--- config.mk ---
export PLATFORM = ihp-sg13g2
export DESIGN_NAME = wavetable_loader
export DESIGN_NICKNAME = d
export VERILOG_FILES = /design/src/rtl/wavetable_loader.sv
export SDC_FILE = /design/constraint.sdc
export NUM_CORES = 1
export LEC_CHECK = 0
export ABC_AREA = 1
export BUFFER_PORTS_ARGS = -buffer_cell sg13g2_buf_2
export CAP_MARGIN = 10
export CORE_ASPECT_RATIO = 0.6
export CORE_MARGIN = 20
export CORE_UTILIZATION = 28
export DETAILED_ROUTE_END_ITERATION = 8
export PLACE_DENSITY_LB_ADDON = 0.15
export REMOVE_ABC_BUFFERS = 1
export SKIP_LAST_GASP = 1
export SYNTH_ARGS = -nofsm -noshare
export SYNTH_HDL_FRONTEND = slang
export SYNTH_SLANG_ARGS = --single-unit
--- constraint.sdc ---
create_clock -name i_clock -period 1.4 [get_ports i_clock]
set_input_delay 0.28 -clock i_clock [delete_from_list [all_inputs] [get_ports i_clock]]
set_output_delay 0.28 -clock i_clock [all_outputs]
set_load 0.05 [all_outputs]
--- src/rtl/wavetable_loader.sv ---
// Framed byte-stream loader for the wavetable RAM: SYNC, header(wave), 128 samples[, checksum].
// Define WAVETABLE_LOADER_CHECKSUM_EN to add the trailing checksum byte and CHECK state.
module wavetable_loader #(
    parameter logic [7:0]  SYNC_BYTE      = 8'hA5,
    parameter int unsigned TIMEOUT_CYCLES = 65535
) (
    input  logic        i_clock,
    input  logic        i_reset,
    input  logic        i_byte_valid,
    input  logic [7:0]  i_byte,
    output logic        o_byte_ready,
    output logic        o_ram_write_enable,
    output logic [12:0] o_ram_address,
    output logic [7:0]  o_ram_data,
    output logic        o_busy,
    output logic [5:0]  o_active_wave,
    output logic        o_done,
    output logic        o_error
);

`ifdef WAVETABLE_LOADER_CHECKSUM_EN
    typedef enum logic [2:0] {S_IDLE, S_HEADER, S_DATA, S_CHECK, S_DONE} state_t;
`else
    typedef enum logic [2:0] {S_IDLE, S_HEADER, S_DATA, S_DONE} state_t;
`endif

    localparam logic [15:0] TMO_LAST = 16'(TIMEOUT_CYCLES - 1);

    state_t      state_q, state_d;
    logic        ready_q, ready_d;
    logic        we_q, we_d;
    logic [12:0] addr_q, addr_d;
    logic [7:0]  data_q, data_d;
    logic        busy_q, busy_d;
    logic [5:0]  wave_q, wave_d;
    logic        done_q, done_d;
    logic        error_q, error_d;
    logic [6:0]  sample_q, sample_d;
    logic [15:0] tmo_q, tmo_d;
    logic        accept;
    logic        in_frame;
`ifdef WAVETABLE_LOADER_CHECKSUM_EN
    logic [7:0]  sum_q, sum_d;
`endif

    assign accept = i_byte_valid && ready_q;

    always_comb begin
        state_d  = state_q;
        we_d     = 1'b0;
        addr_d   = addr_q;
        data_d   = data_q;
        wave_d   = wave_q;
        sample_d = sample_q;
        tmo_d    = 16'd0;
        error_d  = 1'b0;
`ifdef WAVETABLE_LOADER_CHECKSUM_EN
        sum_d    = sum_q;
        in_frame = (state_q == S_HEADER) || (state_q == S_DATA) || (state_q == S_CHECK);
`else
        in_frame = (state_q == S_HEADER) || (state_q == S_DATA);
`endif

        // An accepted byte always beats an expiring idle timer.
        if (in_frame) begin
            if (accept) begin
                tmo_d = 16'd0;
            end else if (tmo_q == TMO_LAST) begin
                error_d = 1'b1;
                state_d = S_IDLE;
            end else begin
                tmo_d = tmo_q + 16'd1;
            end
        end

        case (state_q)
            S_IDLE: begin
                if (accept && (i_byte == SYNC_BYTE)) begin
                    state_d = S_HEADER;
                end
            end
            S_HEADER: begin
                if (accept) begin
                    if (i_byte[7:6] == 2'b00) begin
                        wave_d   = i_byte[5:0];
                        sample_d = 7'd0;
`ifdef WAVETABLE_LOADER_CHECKSUM_EN
                        sum_d    = 8'd0;
`endif
                        state_d  = S_DATA;
                    end else begin
                        error_d = 1'b1;
                        state_d = S_IDLE;
                    end
                end
            end
            S_DATA: begin
                if (accept) begin
                    we_d   = 1'b1;
                    addr_d = {wave_q, sample_q};
                    data_d = i_byte;
`ifdef WAVETABLE_LOADER_CHECKSUM_EN
                    sum_d  = sum_q + i_byte;
`endif
                    // Counter stops at 127 so a frame can never spill into the next wave.
                    if (sample_q == 7'd127) begin
`ifdef WAVETABLE_LOADER_CHECKSUM_EN
                        state_d = S_CHECK;
`else
                        state_d = S_DONE;
`endif
                    end else begin
                        sample_d = sample_q + 7'd1;
                    end
                end
            end
`ifdef WAVETABLE_LOADER_CHECKSUM_EN
            S_CHECK: begin
                if (accept) begin
                    if (i_byte == sum_q) begin
                        state_d = S_DONE;
                    end else begin
                        error_d = 1'b1;
                        state_d = S_IDLE;
                    end
                end
            end
`endif
            S_DONE: begin
                state_d = S_IDLE;
            end
            default: begin
                state_d = S_IDLE;
            end
        endcase

        // Busy stays up through the error pulse of an aborted frame, then drops.
`ifdef WAVETABLE_LOADER_CHECKSUM_EN
        busy_d = (state_d == S_DATA) || (state_d == S_CHECK) || (state_d == S_DONE)
                 || (error_d && busy_q);
`else
        busy_d = (state_d == S_DATA) || (state_d == S_DONE) || (error_d && busy_q);
`endif
        done_d  = (state_d == S_DONE);
        ready_d = (state_d != S_DONE);
    end

    always_ff @(posedge i_clock) begin
        if (i_reset) begin
            state_q  <= S_IDLE;
            ready_q  <= 1'b0;
            we_q     <= 1'b0;
            addr_q   <= 13'd0;
            data_q   <= 8'd0;
            busy_q   <= 1'b0;
            wave_q   <= 6'd0;
            done_q   <= 1'b0;
            error_q  <= 1'b0;
            sample_q <= 7'd0;
            tmo_q    <= 16'd0;
`ifdef WAVETABLE_LOADER_CHECKSUM_EN
            sum_q    <= 8'd0;
`endif
        end else begin
            state_q  <= state_d;
            ready_q  <= ready_d;
            we_q     <= we_d;
            addr_q   <= addr_d;
            data_q   <= data_d;
            busy_q   <= busy_d;
            wave_q   <= wave_d;
            done_q   <= done_d;
            error_q  <= error_d;
            sample_q <= sample_d;
            tmo_q    <= tmo_d;
`ifdef WAVETABLE_LOADER_CHECKSUM_EN
            sum_q    <= sum_d;
`endif
        end
    end

    assign o_byte_ready       = ready_q;
    assign o_ram_write_enable = we_q;
    assign o_ram_address      = addr_q;
    assign o_ram_data         = data_q;
    assign o_busy             = busy_q;
    assign o_active_wave      = wave_q;
    assign o_done             = done_q;
    assign o_error            = error_q;

endmodule
# Word level (Yosys, flattened, before mapping)
# Index checks and enable logic that the tools add are counted.
[totals] regBits=58 in_bits=11 elab_cells=62
[classes] addsub=2 eq_ne=12 n_mux=21 n_bitwise=2 reduce_logical=14
[op_table] op="7-bit two-way mux" n=4
[op_table] op="3-bit two-way mux" n=7
[op_table] op="16-bit by 1-bit adder with 16-bit output (second input constant)" n=1
[op_table] op="16-bit equality test (second input constant)" n=1
[op_table] op="7-bit one-hot mux with 2 select lines" n=1
[op_table] op="3-bit by 2-bit equality test with 1-bit output (second input constant)" n=3
[op_table] op="3-bit one-hot mux with 3 select lines" n=1
[op_table] op="8-bit equality test (second input constant)" n=1
[op_table] op="7-bit by 1-bit adder with 7-bit output (second input constant)" n=1
[op_table] op="7-bit equality test (second input constant)" n=1
[op_table] op="1-bit two-way mux" n=7
[op_table] op="2-bit != test (second input constant)" n=3
[op_table] op="5-bit AND reduction" n=1
[op_table] op="4-bit OR reduction" n=1
[op_table] op="3-bit by 1-bit equality test with 1-bit output (second input constant)" n=1
[op_table] op="1-bit logical AND" n=3
[op_table] op="3-bit zero test" n=1
[op_table] op="1-bit logical OR" n=3
[op_table] op="3-bit by 2-bit != test with 1-bit output (second input constant)" n=1
[op_table] op="3-bit AND reduction" n=1
[op_table] op="2-bit zero test" n=1
[op_table] op="2-bit two-way mux" n=1
[op_table] op="2-bit by 1-bit != test with 1-bit output (second input constant)" n=1
[op_table] op="1-bit NOT" n=2
[op_table] op="3 further kinds" n=3

# Logic depth before layout (Yosys ltp)
# Gate-level depths: netlist of the first run.
[depth] depth_word=10 ltp_mapped=10

# Worst setup path before layout of the first run
# OpenSTA, ideal clock, no wires.
[synth_timing] path_type="reg2reg" from="register ready_q, in the netlist o_byte_ready" to="register sample_q[5]" setup_ns=0.124 arrival_ns=1.074 t_required_ns=1.276 path_slack_ns=0.202 stages_incl_launch_ff=10 synth_period_minus_slack_ns=1.198 path_cell_list="dfrbpq_1 -> nand2_1 -> inv_1 -> nand3_1 -> buf_2 -> nand2_1 -> nor2b_1 -> nor2_1 -> nor2_1 -> a21oi_1"
[synth_between] elab_chain_cells=3 elab_cells_between_ends=4 classes_between="eq/ne: 2; reduce/logical: 2"
[synth_rtl] element="start, declared" line="30" rtl="logic ready_q, ready_d;"
[synth_rtl] element="start signal, assigned" line="166" rtl="ready_q <= ready_d;"
[synth_rtl] element="1-bit logical AND *" line="46" rtl="assign accept = i_byte_valid && ready_q;"
[synth_rtl] element="2-bit != test (no line)"
[synth_rtl] element="5-bit AND reduction (no line) *"
[synth_rtl] element="end signal, assigned" line="174" rtl="sample_q <= sample_d;"
[synth_rtl] element="end, declared" line="38" rtl="logic [6:0] sample_q, sample_d;"
# Mark *: on every way between the ends. The rest lies on a longest branch, timed or not.
# A chain may end at the register's enable or synchronous reset.

# Worst setup path in the final report of the first run
[layout_timing] from="register tmo_q[0]" to="register tmo_q[11]"
[layout_between] elab_chain_cells=2 elab_cells_between_ends=3 classes_between="add/sub: 1; eq/ne: 1; reduce/logical: 1"
[layout_rtl] element="start, declared" line="39" rtl="logic [15:0] tmo_q, tmo_d;"
[layout_rtl] element="start signal, assigned" line="175" rtl="tmo_q <= tmo_d;"
[layout_rtl] element="branches (longest 2 deep; another with 16-bit by 1-bit adder with 16-bit output)"
# Several ways; the timed one is not identified.

==> results.json, run 1 <==
{
  "status": "finished with violations",
  "violations": "max-fanout violations",
  "clk_path_buf_depth": 2,
  "synth_top_cell_area_share": 0.595,
  "ctsHoldBuffers": 0,
  "rows": 25,
  "portBuffers": 42,
  "firstDrtPassIters": 4,
  "seqPwrFrac": 0.476,
  "maxSlewHeadroom": 0.879,
  "fin_hold_ws_ps": 153,
  "cellInternalPower_uw": 3940,
  "cts_tree": "done",
  "grt_usage": 0.0454,
  "start_util": 0.298,
  "synth_commonest_cells": "dfrbpq_1 (57), inv_1 (43), a21oi_1 (37)",
  "num_io_pins": 43,
  "clk_pin_slew_ps": 30,
  "layout-drive-gt1-share": 0.157,
  "globalRoutemetal2Util": 0.0926,
  "ys_ff_latch": 57,
  "crit_buf_inv": 0,
  "switching_share": 0.149,
  "drc_errors": 0,
  "combinationalPowerShare": 0.014,
  "syn_area_per_cell_um2": 16.1,
  "worstPathMaxFanout": 5,
  "slowest_delay_ps": 210,
  "power.total_uw": 4630,
  "area_growth_pct": 36.4,
  "dpl_worst_slack_ps": 132,
  "p_leak_uw": 0.616,
  "crit_type": "reg2reg",
  "cts_buffers": 17,
  "hp-class": "in2reg",
  "synthFlopType": "dfrbpq_1",
  "dp.cells": 402,
  "yosys.cell_count.top_type": "dfrbpq_1",
  "metal4_usage": 0,
  "crit_top_cell": "nand2_1",
  "clock-sinks": 57,
  "routed_wirelength_mm": 9.10,
  "antenna_found_initial": 0,
  "synth_cells": 292,
  "drt-initial-drc-count": 60,
  "period_needed_ps": 1260,
  "wire_per_inst_um": 21.4,
  "fp.dieW_um": 207,
  "max-vdd-ir-drop_uv": 5800,
  "seq_area_um2": 2790,
  "drv_cap": 0,
  "cp.required_ps": 1570,
  "layout.nets": 432,
  "htree_levels": 4,
  "gp_congestion": 0.469,
  "grt_overflow": 0,
  "final_util": 0.407,
  "rr_startpoint": "tmo_q[0]",
  "grt_pass1_wl_mm": 14.3,
  "antenna-diode-count": 0,
  "reg2reg_slack_ps": 140,
  "start_kind": "flop",
  "hp-start": "i_reset",
  "grt_pass1_vias": 2331,
  "max_freq_mhz": 794,
  "crit_slowest_cell": "dfrbpq_1",
  "rsz0062_at_grt": "no",
  "path_cells": "nand2_1 -> nor4_2 -> nand2_1 -> nor2_2 -> nand2_1 -> xor2_1 -> nor2_1",
  "postCtsSetupBuffers": 0,
  "final_cells": 426,
  "viasPerCell": 5.02,
  "busiest_layer": "Metal2",
  "worst_slew_pin_slew_ps": 304,
  "core_area_um2": 15700,
  "setup_violations": 0,
  "finalHoldViolCount": 0,
  "slew_viol_final": 0,
  "cp-end-kind": "flop",
  "tap_cells": 0,
  "synth_area_um2": 4690,
  "yosysWarnings": 1,
  "cellPowerDensity_nw_per_um2": 724,
  "root_buffer": "buf_8",
  "netSwitchingPower_uw": 689,
  "r2r-end": "tmo_q[11]",
  "synthTopCellsByArea": "dfrbpq_1 (60%), a21oi_1 (7.2%), nor2_1 (5.3%)",
  "synth_area_leader_cell": "dfrbpq_1",
  "crit_arrival_ps": 1430,
  "worstHoldPathCells": 2,
  "clkLatencyLatePin_ps": 290,
  "nFillCells": 997,
  "whs_endpoint": "state_q[0]",
  "ant_nets": 0,
  "die_area_um2": 29000,
  "ys_types": 21,
  "cts_resized": 0,
  "multiInputGateArea_um2": 1590,
  "seq_area_frac_synth": 0.595,
  "use_metal3": 0.0887,
  "vias": 2138,
  "finalClockSkew_ps": 9.73,
  "r2r_cells": 7,
  "grt_max_degree": 17,
  "cp_top_family": "simple AND/OR/NAND/NOR gates",
  "fin_ws_ps": 140,
  "drv_fanout": 1,
  "die_h_um": 140,
  "power_frac_clock": 0.510,
  "finalCritPeriodShare": 0.900,
  "dp_hpwl_mm": 7.27
}
power groups by stage:
stage | Clock, uW | Combinational (uW) | Sequential [uW]
after global routing | 2480 | 77.5 | 2210
after detailed placement | 0 | 65.3 | 2230
after global placement | 0 | 65.1 | 2230
after floorplan | 0 | 31.0 | 2230
final | 2360 | 65.6 | 2210
after CTS | 2410 | 65.8 | 2210
cell type report:
class                      count  share of cell area
multi-input combinational    182               0.248
sequential                    57               0.436
tie                           57              0.0646
inverter                      43              0.0366
timing repair buffer          63              0.0913
clock buffer                  17               0.117
clock inverter                 7             0.00595
worst max path at each step:
| stage | cells past startpoint | slack, ps | end | start |
|---|---|---|---|---|
| 2_1_floorplan | 6 | -140 | o_ram_address[10] | o_byte_ready |
| 3_3_place_gp | 8 | 160 | o_ram_address[7] | i_byte_valid |
| 3_5_place_dp | 8 | 130 | o_ram_address[5] | i_byte_valid |
| 4_1_cts | 7 | 120 | tmo_q[11] | tmo_q[0] |
| 5_1_grt | 6 | 0.6 | sample_q[0] | sample_q[0] |
| 6_report | 7 | 140 | tmo_q[11] | tmo_q[0] |
cells by family (layout without fill, tap and decap cells):
logic type             count (synthesis)  in the layout  synth area share
XOR/XNOR                               2              2           0.00619
AO/OA/AOI/OAI                         62             62             0.120
flip-flops                            57             57             0.595
buffers and inverters                 52            130            0.0646
AND/OR/NAND/NOR                      118            118             0.212
other                                  1             57           0.00155
layout by cell type (no fill, tap or decap):
master,count
nor4_1,4
inv_1,50
nand2_2,1
tiehi,57
nor2_1,34
dfrbpq_1,57
buf_2,43
buf_16,16
nand2_1,26
nor3_2,1
a21oi_1,37
nor4_2,1
buf_8,4
nor2b_1,4
xor2_1,2
o21ai_1,25
buf_1,17
and2_1,5
nand2b_1,3
nor3_1,19
nand3_1,17
nor2_2,1
nand4_1,2
routing by layer:
| metal | vias to the layer above | routed length (um) |
|---|---|---|
| Metal1 | 1204 | - |
| Metal2 | 928 | 4280 |
| Metal4 | 0 | 26 |
| Metal5 | - | 0 |
| Metal3 | 6 | 4800 |
state kept, by name, summed over array words and instances (netlist names):
signal,flops
tmo_q,16
o_ram_address,13
o_ram_data,8
sample_q,7
o_active_wave,6
state_q,2
o_busy,1
o_byte_ready,1
o_done,1
o_error,1
o_ram_write_enable,1
through the flow:
step,TNS (ps),cell area [um2]
finish,0,6400
global route,0,6400
global placement,0,5610
floorplan,-1820,5030
detailed placement,0,5610
CTS,0,6400
Note: power is estimated with default switching activity, not from simulation.
==> run 2, diff against run 1 <==
- ABC_AREA: 1 -> default
==> results.json, run 2 <==
{
  "worstPathMaxFanout": 7,
  "seq_area_frac_synth": 0.588,
  "cellPowerDensity_nw_per_um2": 727,
  "grt_max_degree": 17,
  "crit_type": "reg2reg",
  "max-vdd-ir-drop_uv": 17800,
  "viasPerCell": 5.13,
  "violations": "max-fanout violations",
  "grt_usage": 0.0447,
  "top_register": "tmo_q",
  "synth_cells": 268,
  "final_util": 0.401,
  "ys_types": 33,
  "dp_hpwl_mm": 7.03,
  "clock-sinks": 57,
  "htree_levels": 4,
  "start_util": 0.300,
  "crit_slowest_cell": "nor4_2",
  "seq_area_um2": 2790,
  "die_h_um": 141,
  "drt-initial-drc-count": 51,
  "start_kind": "flop",
  "routed_wirelength_mm": 9.08,
  "slowest_delay_ps": 220,
  "synthTopCellsByArea": "dfrbpq_1 (59%), nand2_1 (9.5%), a21oi_1 (5.5%)",
  "place_area_um2": 5560,
  "rr_startpoint": "tmo_q[2]",
  "slew_viol_final": 0,
  "dr_wl_metal3_mm": 4.93,
  "ctsHoldBuffers": 0,
  "ant_nets": 0,
  "synthFlopType": "dfrbpq_1",
  "status": "finished with violations",
  "num_io_pins": 43,
  "worst_slew_pin_slew_ps": 248,
  "gp_congestion": 0.502,
  "rsz0062_at_grt": "no",
  "cts_buffers": 17,
  "clkLatencyLatePin_ps": 290,
  "yosysWarnings": 1,
  "postCtsSetupBuffers": 0,
  "synth_area_leader_cell": "dfrbpq_1",
  "synth_commonest_cells": "nand2_1 (62), dfrbpq_1 (57), a21oi_1 (29)",
  "wire_per_inst_um": 22.9,
  "syn_area_per_cell_um2": 17.7,
  "period_needed_ps": 1210,
  "r2r_cells": 6,
  "antenna_found_initial": 0,
  "finalCritPeriodShare": 0.861,
  "antenna-diode-count": 0,
  "dpl_worst_slack_ps": 124,
  "critPathLaunch": "tmo_q[2]",
  "final_area_um2": 6350,
  "cp.required_ps": 1570,
  "cp-end-kind": "flop",
  "layout.nets": 402,
  "cts_resized": 0,
  "synth_top_cell_area_share": 0.588,
  "final_common_cell": "nand2_1",
  "path_cells": "nand3_1 -> nor4_2 -> a21oi_2 -> nand2_2 -> buf_1 -> nor2_1",
  "nFillCells": 996,
  "mostFrequentLayoutCells": "nand2_1 (62), dfrbpq_1 (57), tiehi (57), buf_2 (44), a21oi_1 (29)",
  "wl_metal2_mm": 4.14,
  "largest_reg_flops": 16,
  "p_leak_uw": 0.624,
  "drv_cap": 0,
  "root_buffer": "buf_8",
  "grt_overflow": 0,
  "die_area_um2": 29300,
  "yosys.cell_count.top_type": "nand2_1",
  "fp.dieW_um": 208,
  "clk_pin_slew_ps": 30,
  "hp-class": "in2reg",
  "area_growth_pct": 33.7,
  "worstSetupEndpoint": "tmo_q[6]",
  "crit_arrival_ps": 1380,
  "r2r-end": "tmo_q[6]",
  "clk_path_buf_depth": 2,
  "fin_ws_ps": 195,
  "grt_pass1_vias": 2250,
  "ys_ff_latch": 57,
  "tap_cells": 0,
  "finalClockSkew_ps": 4.15,
  "drc_errors": 0,
  "multiInputGateArea_um2": 1820,
  "finalHoldViolCount": 0,
  "core_area_um2": 15800,
  "max_freq_mhz": 830,
  "reg2reg_slack_ps": 190,
  "dr_wl_metal4_um": 13,
  "power.total_uw": 4620,
  "synth_area_um2": 4750,
  "setup_violations": 0,
  "vias": 2032,
  "layout-drive-gt1-share": 0.184,
  "rows": 25,
  "portBuffers": 42,
  "cts_tree": "done",
  "firstDrtPassIters": 4,
  "grt_pass1_wl_mm": 14.0,
  "fin_setup_tns_ps": 0,
  "maxSlewHeadroom": 0.901,
  "drv_fanout": 1
}
## run 2: changes by cell type in the layout (fill, tap and decap cells not counted), moves of 8 or more
cell,delta
a21oi_1,-8
nor3_1,-15
xor2_1,+9
o21ai_1,-22
inv_1,-36
nand3_1,-8
nand2_1,+36
## run 2: worst min path at each step
stage	start	end	cells after the start
floorplan	sample_q[5]	o_ram_address[5]	2
global placement	o_ram_address[3]	o_ram_address[3]	2
detailed placement	o_ram_address[2]	o_ram_address[2]	2
CTS	i_byte[7]	o_ram_data[7]	3
global route	i_byte[7]	o_ram_data[7]	3
finish	i_byte[1]	o_ram_data[1]	3
## run 2: stage by stage
step | cells | hold slack (ps)
2_1_floorplan | 314 | 266
3_3_place_gp | 372 | 287
3_5_place_dp | 372 | 290
4_1_cts | 396 | 159
5_1_grt | 396 | 159
6_report | 396 | 174
## run 2: layer usage
metal	global-route usage	share of wire	vias up
Metal1	-	-	1135
Metal2	0.0914	0.46	893
Metal3	0.0874	0.54	4
Metal4	0	0.0014	0
Metal5	0	0	-
## run 2: layout make-up
| cell class | count | area share |
|---|---|---|
| Sequential cell | 57 | 0.440 |
| Timing Repair Buffer | 58 | 0.0789 |
| Clock inverter | 7 | 0.00600 |
| Clock buffer | 17 | 0.118 |
| Tie cell | 57 | 0.0652 |
| Inverter | 7 | 0.00600 |
| Multi-Input combinational cell | 193 | 0.286 |
## run 2: kinds of logic after synthesis
| kind of cell | count (synthesis) | share of synthesized area |
|---|---|---|
| AO/OA/AOI/OAI | 42 | 0.0897 |
| XOR/XNOR | 18 | 0.0550 |
| buffers and inverters | 17 | 0.0283 |
| flip-flops | 57 | 0.588 |
| other | 1 | 0.00153 |
| AND/OR/NAND/NOR | 133 | 0.238 |
## run 2: where the power goes
| group | total (uW) | internal (uW) | switching (uW) |
|---|---|---|---|
| sequential | 2210 | 2210 | 0.743 |
| combinational | 59.9 | 13.8 | 46.0 |
| clock | 2350 | 1720 | 630 |
| total | 4620 | 3940 | 677 |
## run 2: worst max-delay path: cells and delay by family (launching register included)
| kind | cells | cell delay, ps |
|---|---|---|
| AND/OR/NAND/NOR | 4 | 570 |
| flip-flops | 1 | 210 |
| buffers and inverters | 1 | 170 |
| AO/OA/AOI/OAI | 1 | 130 |
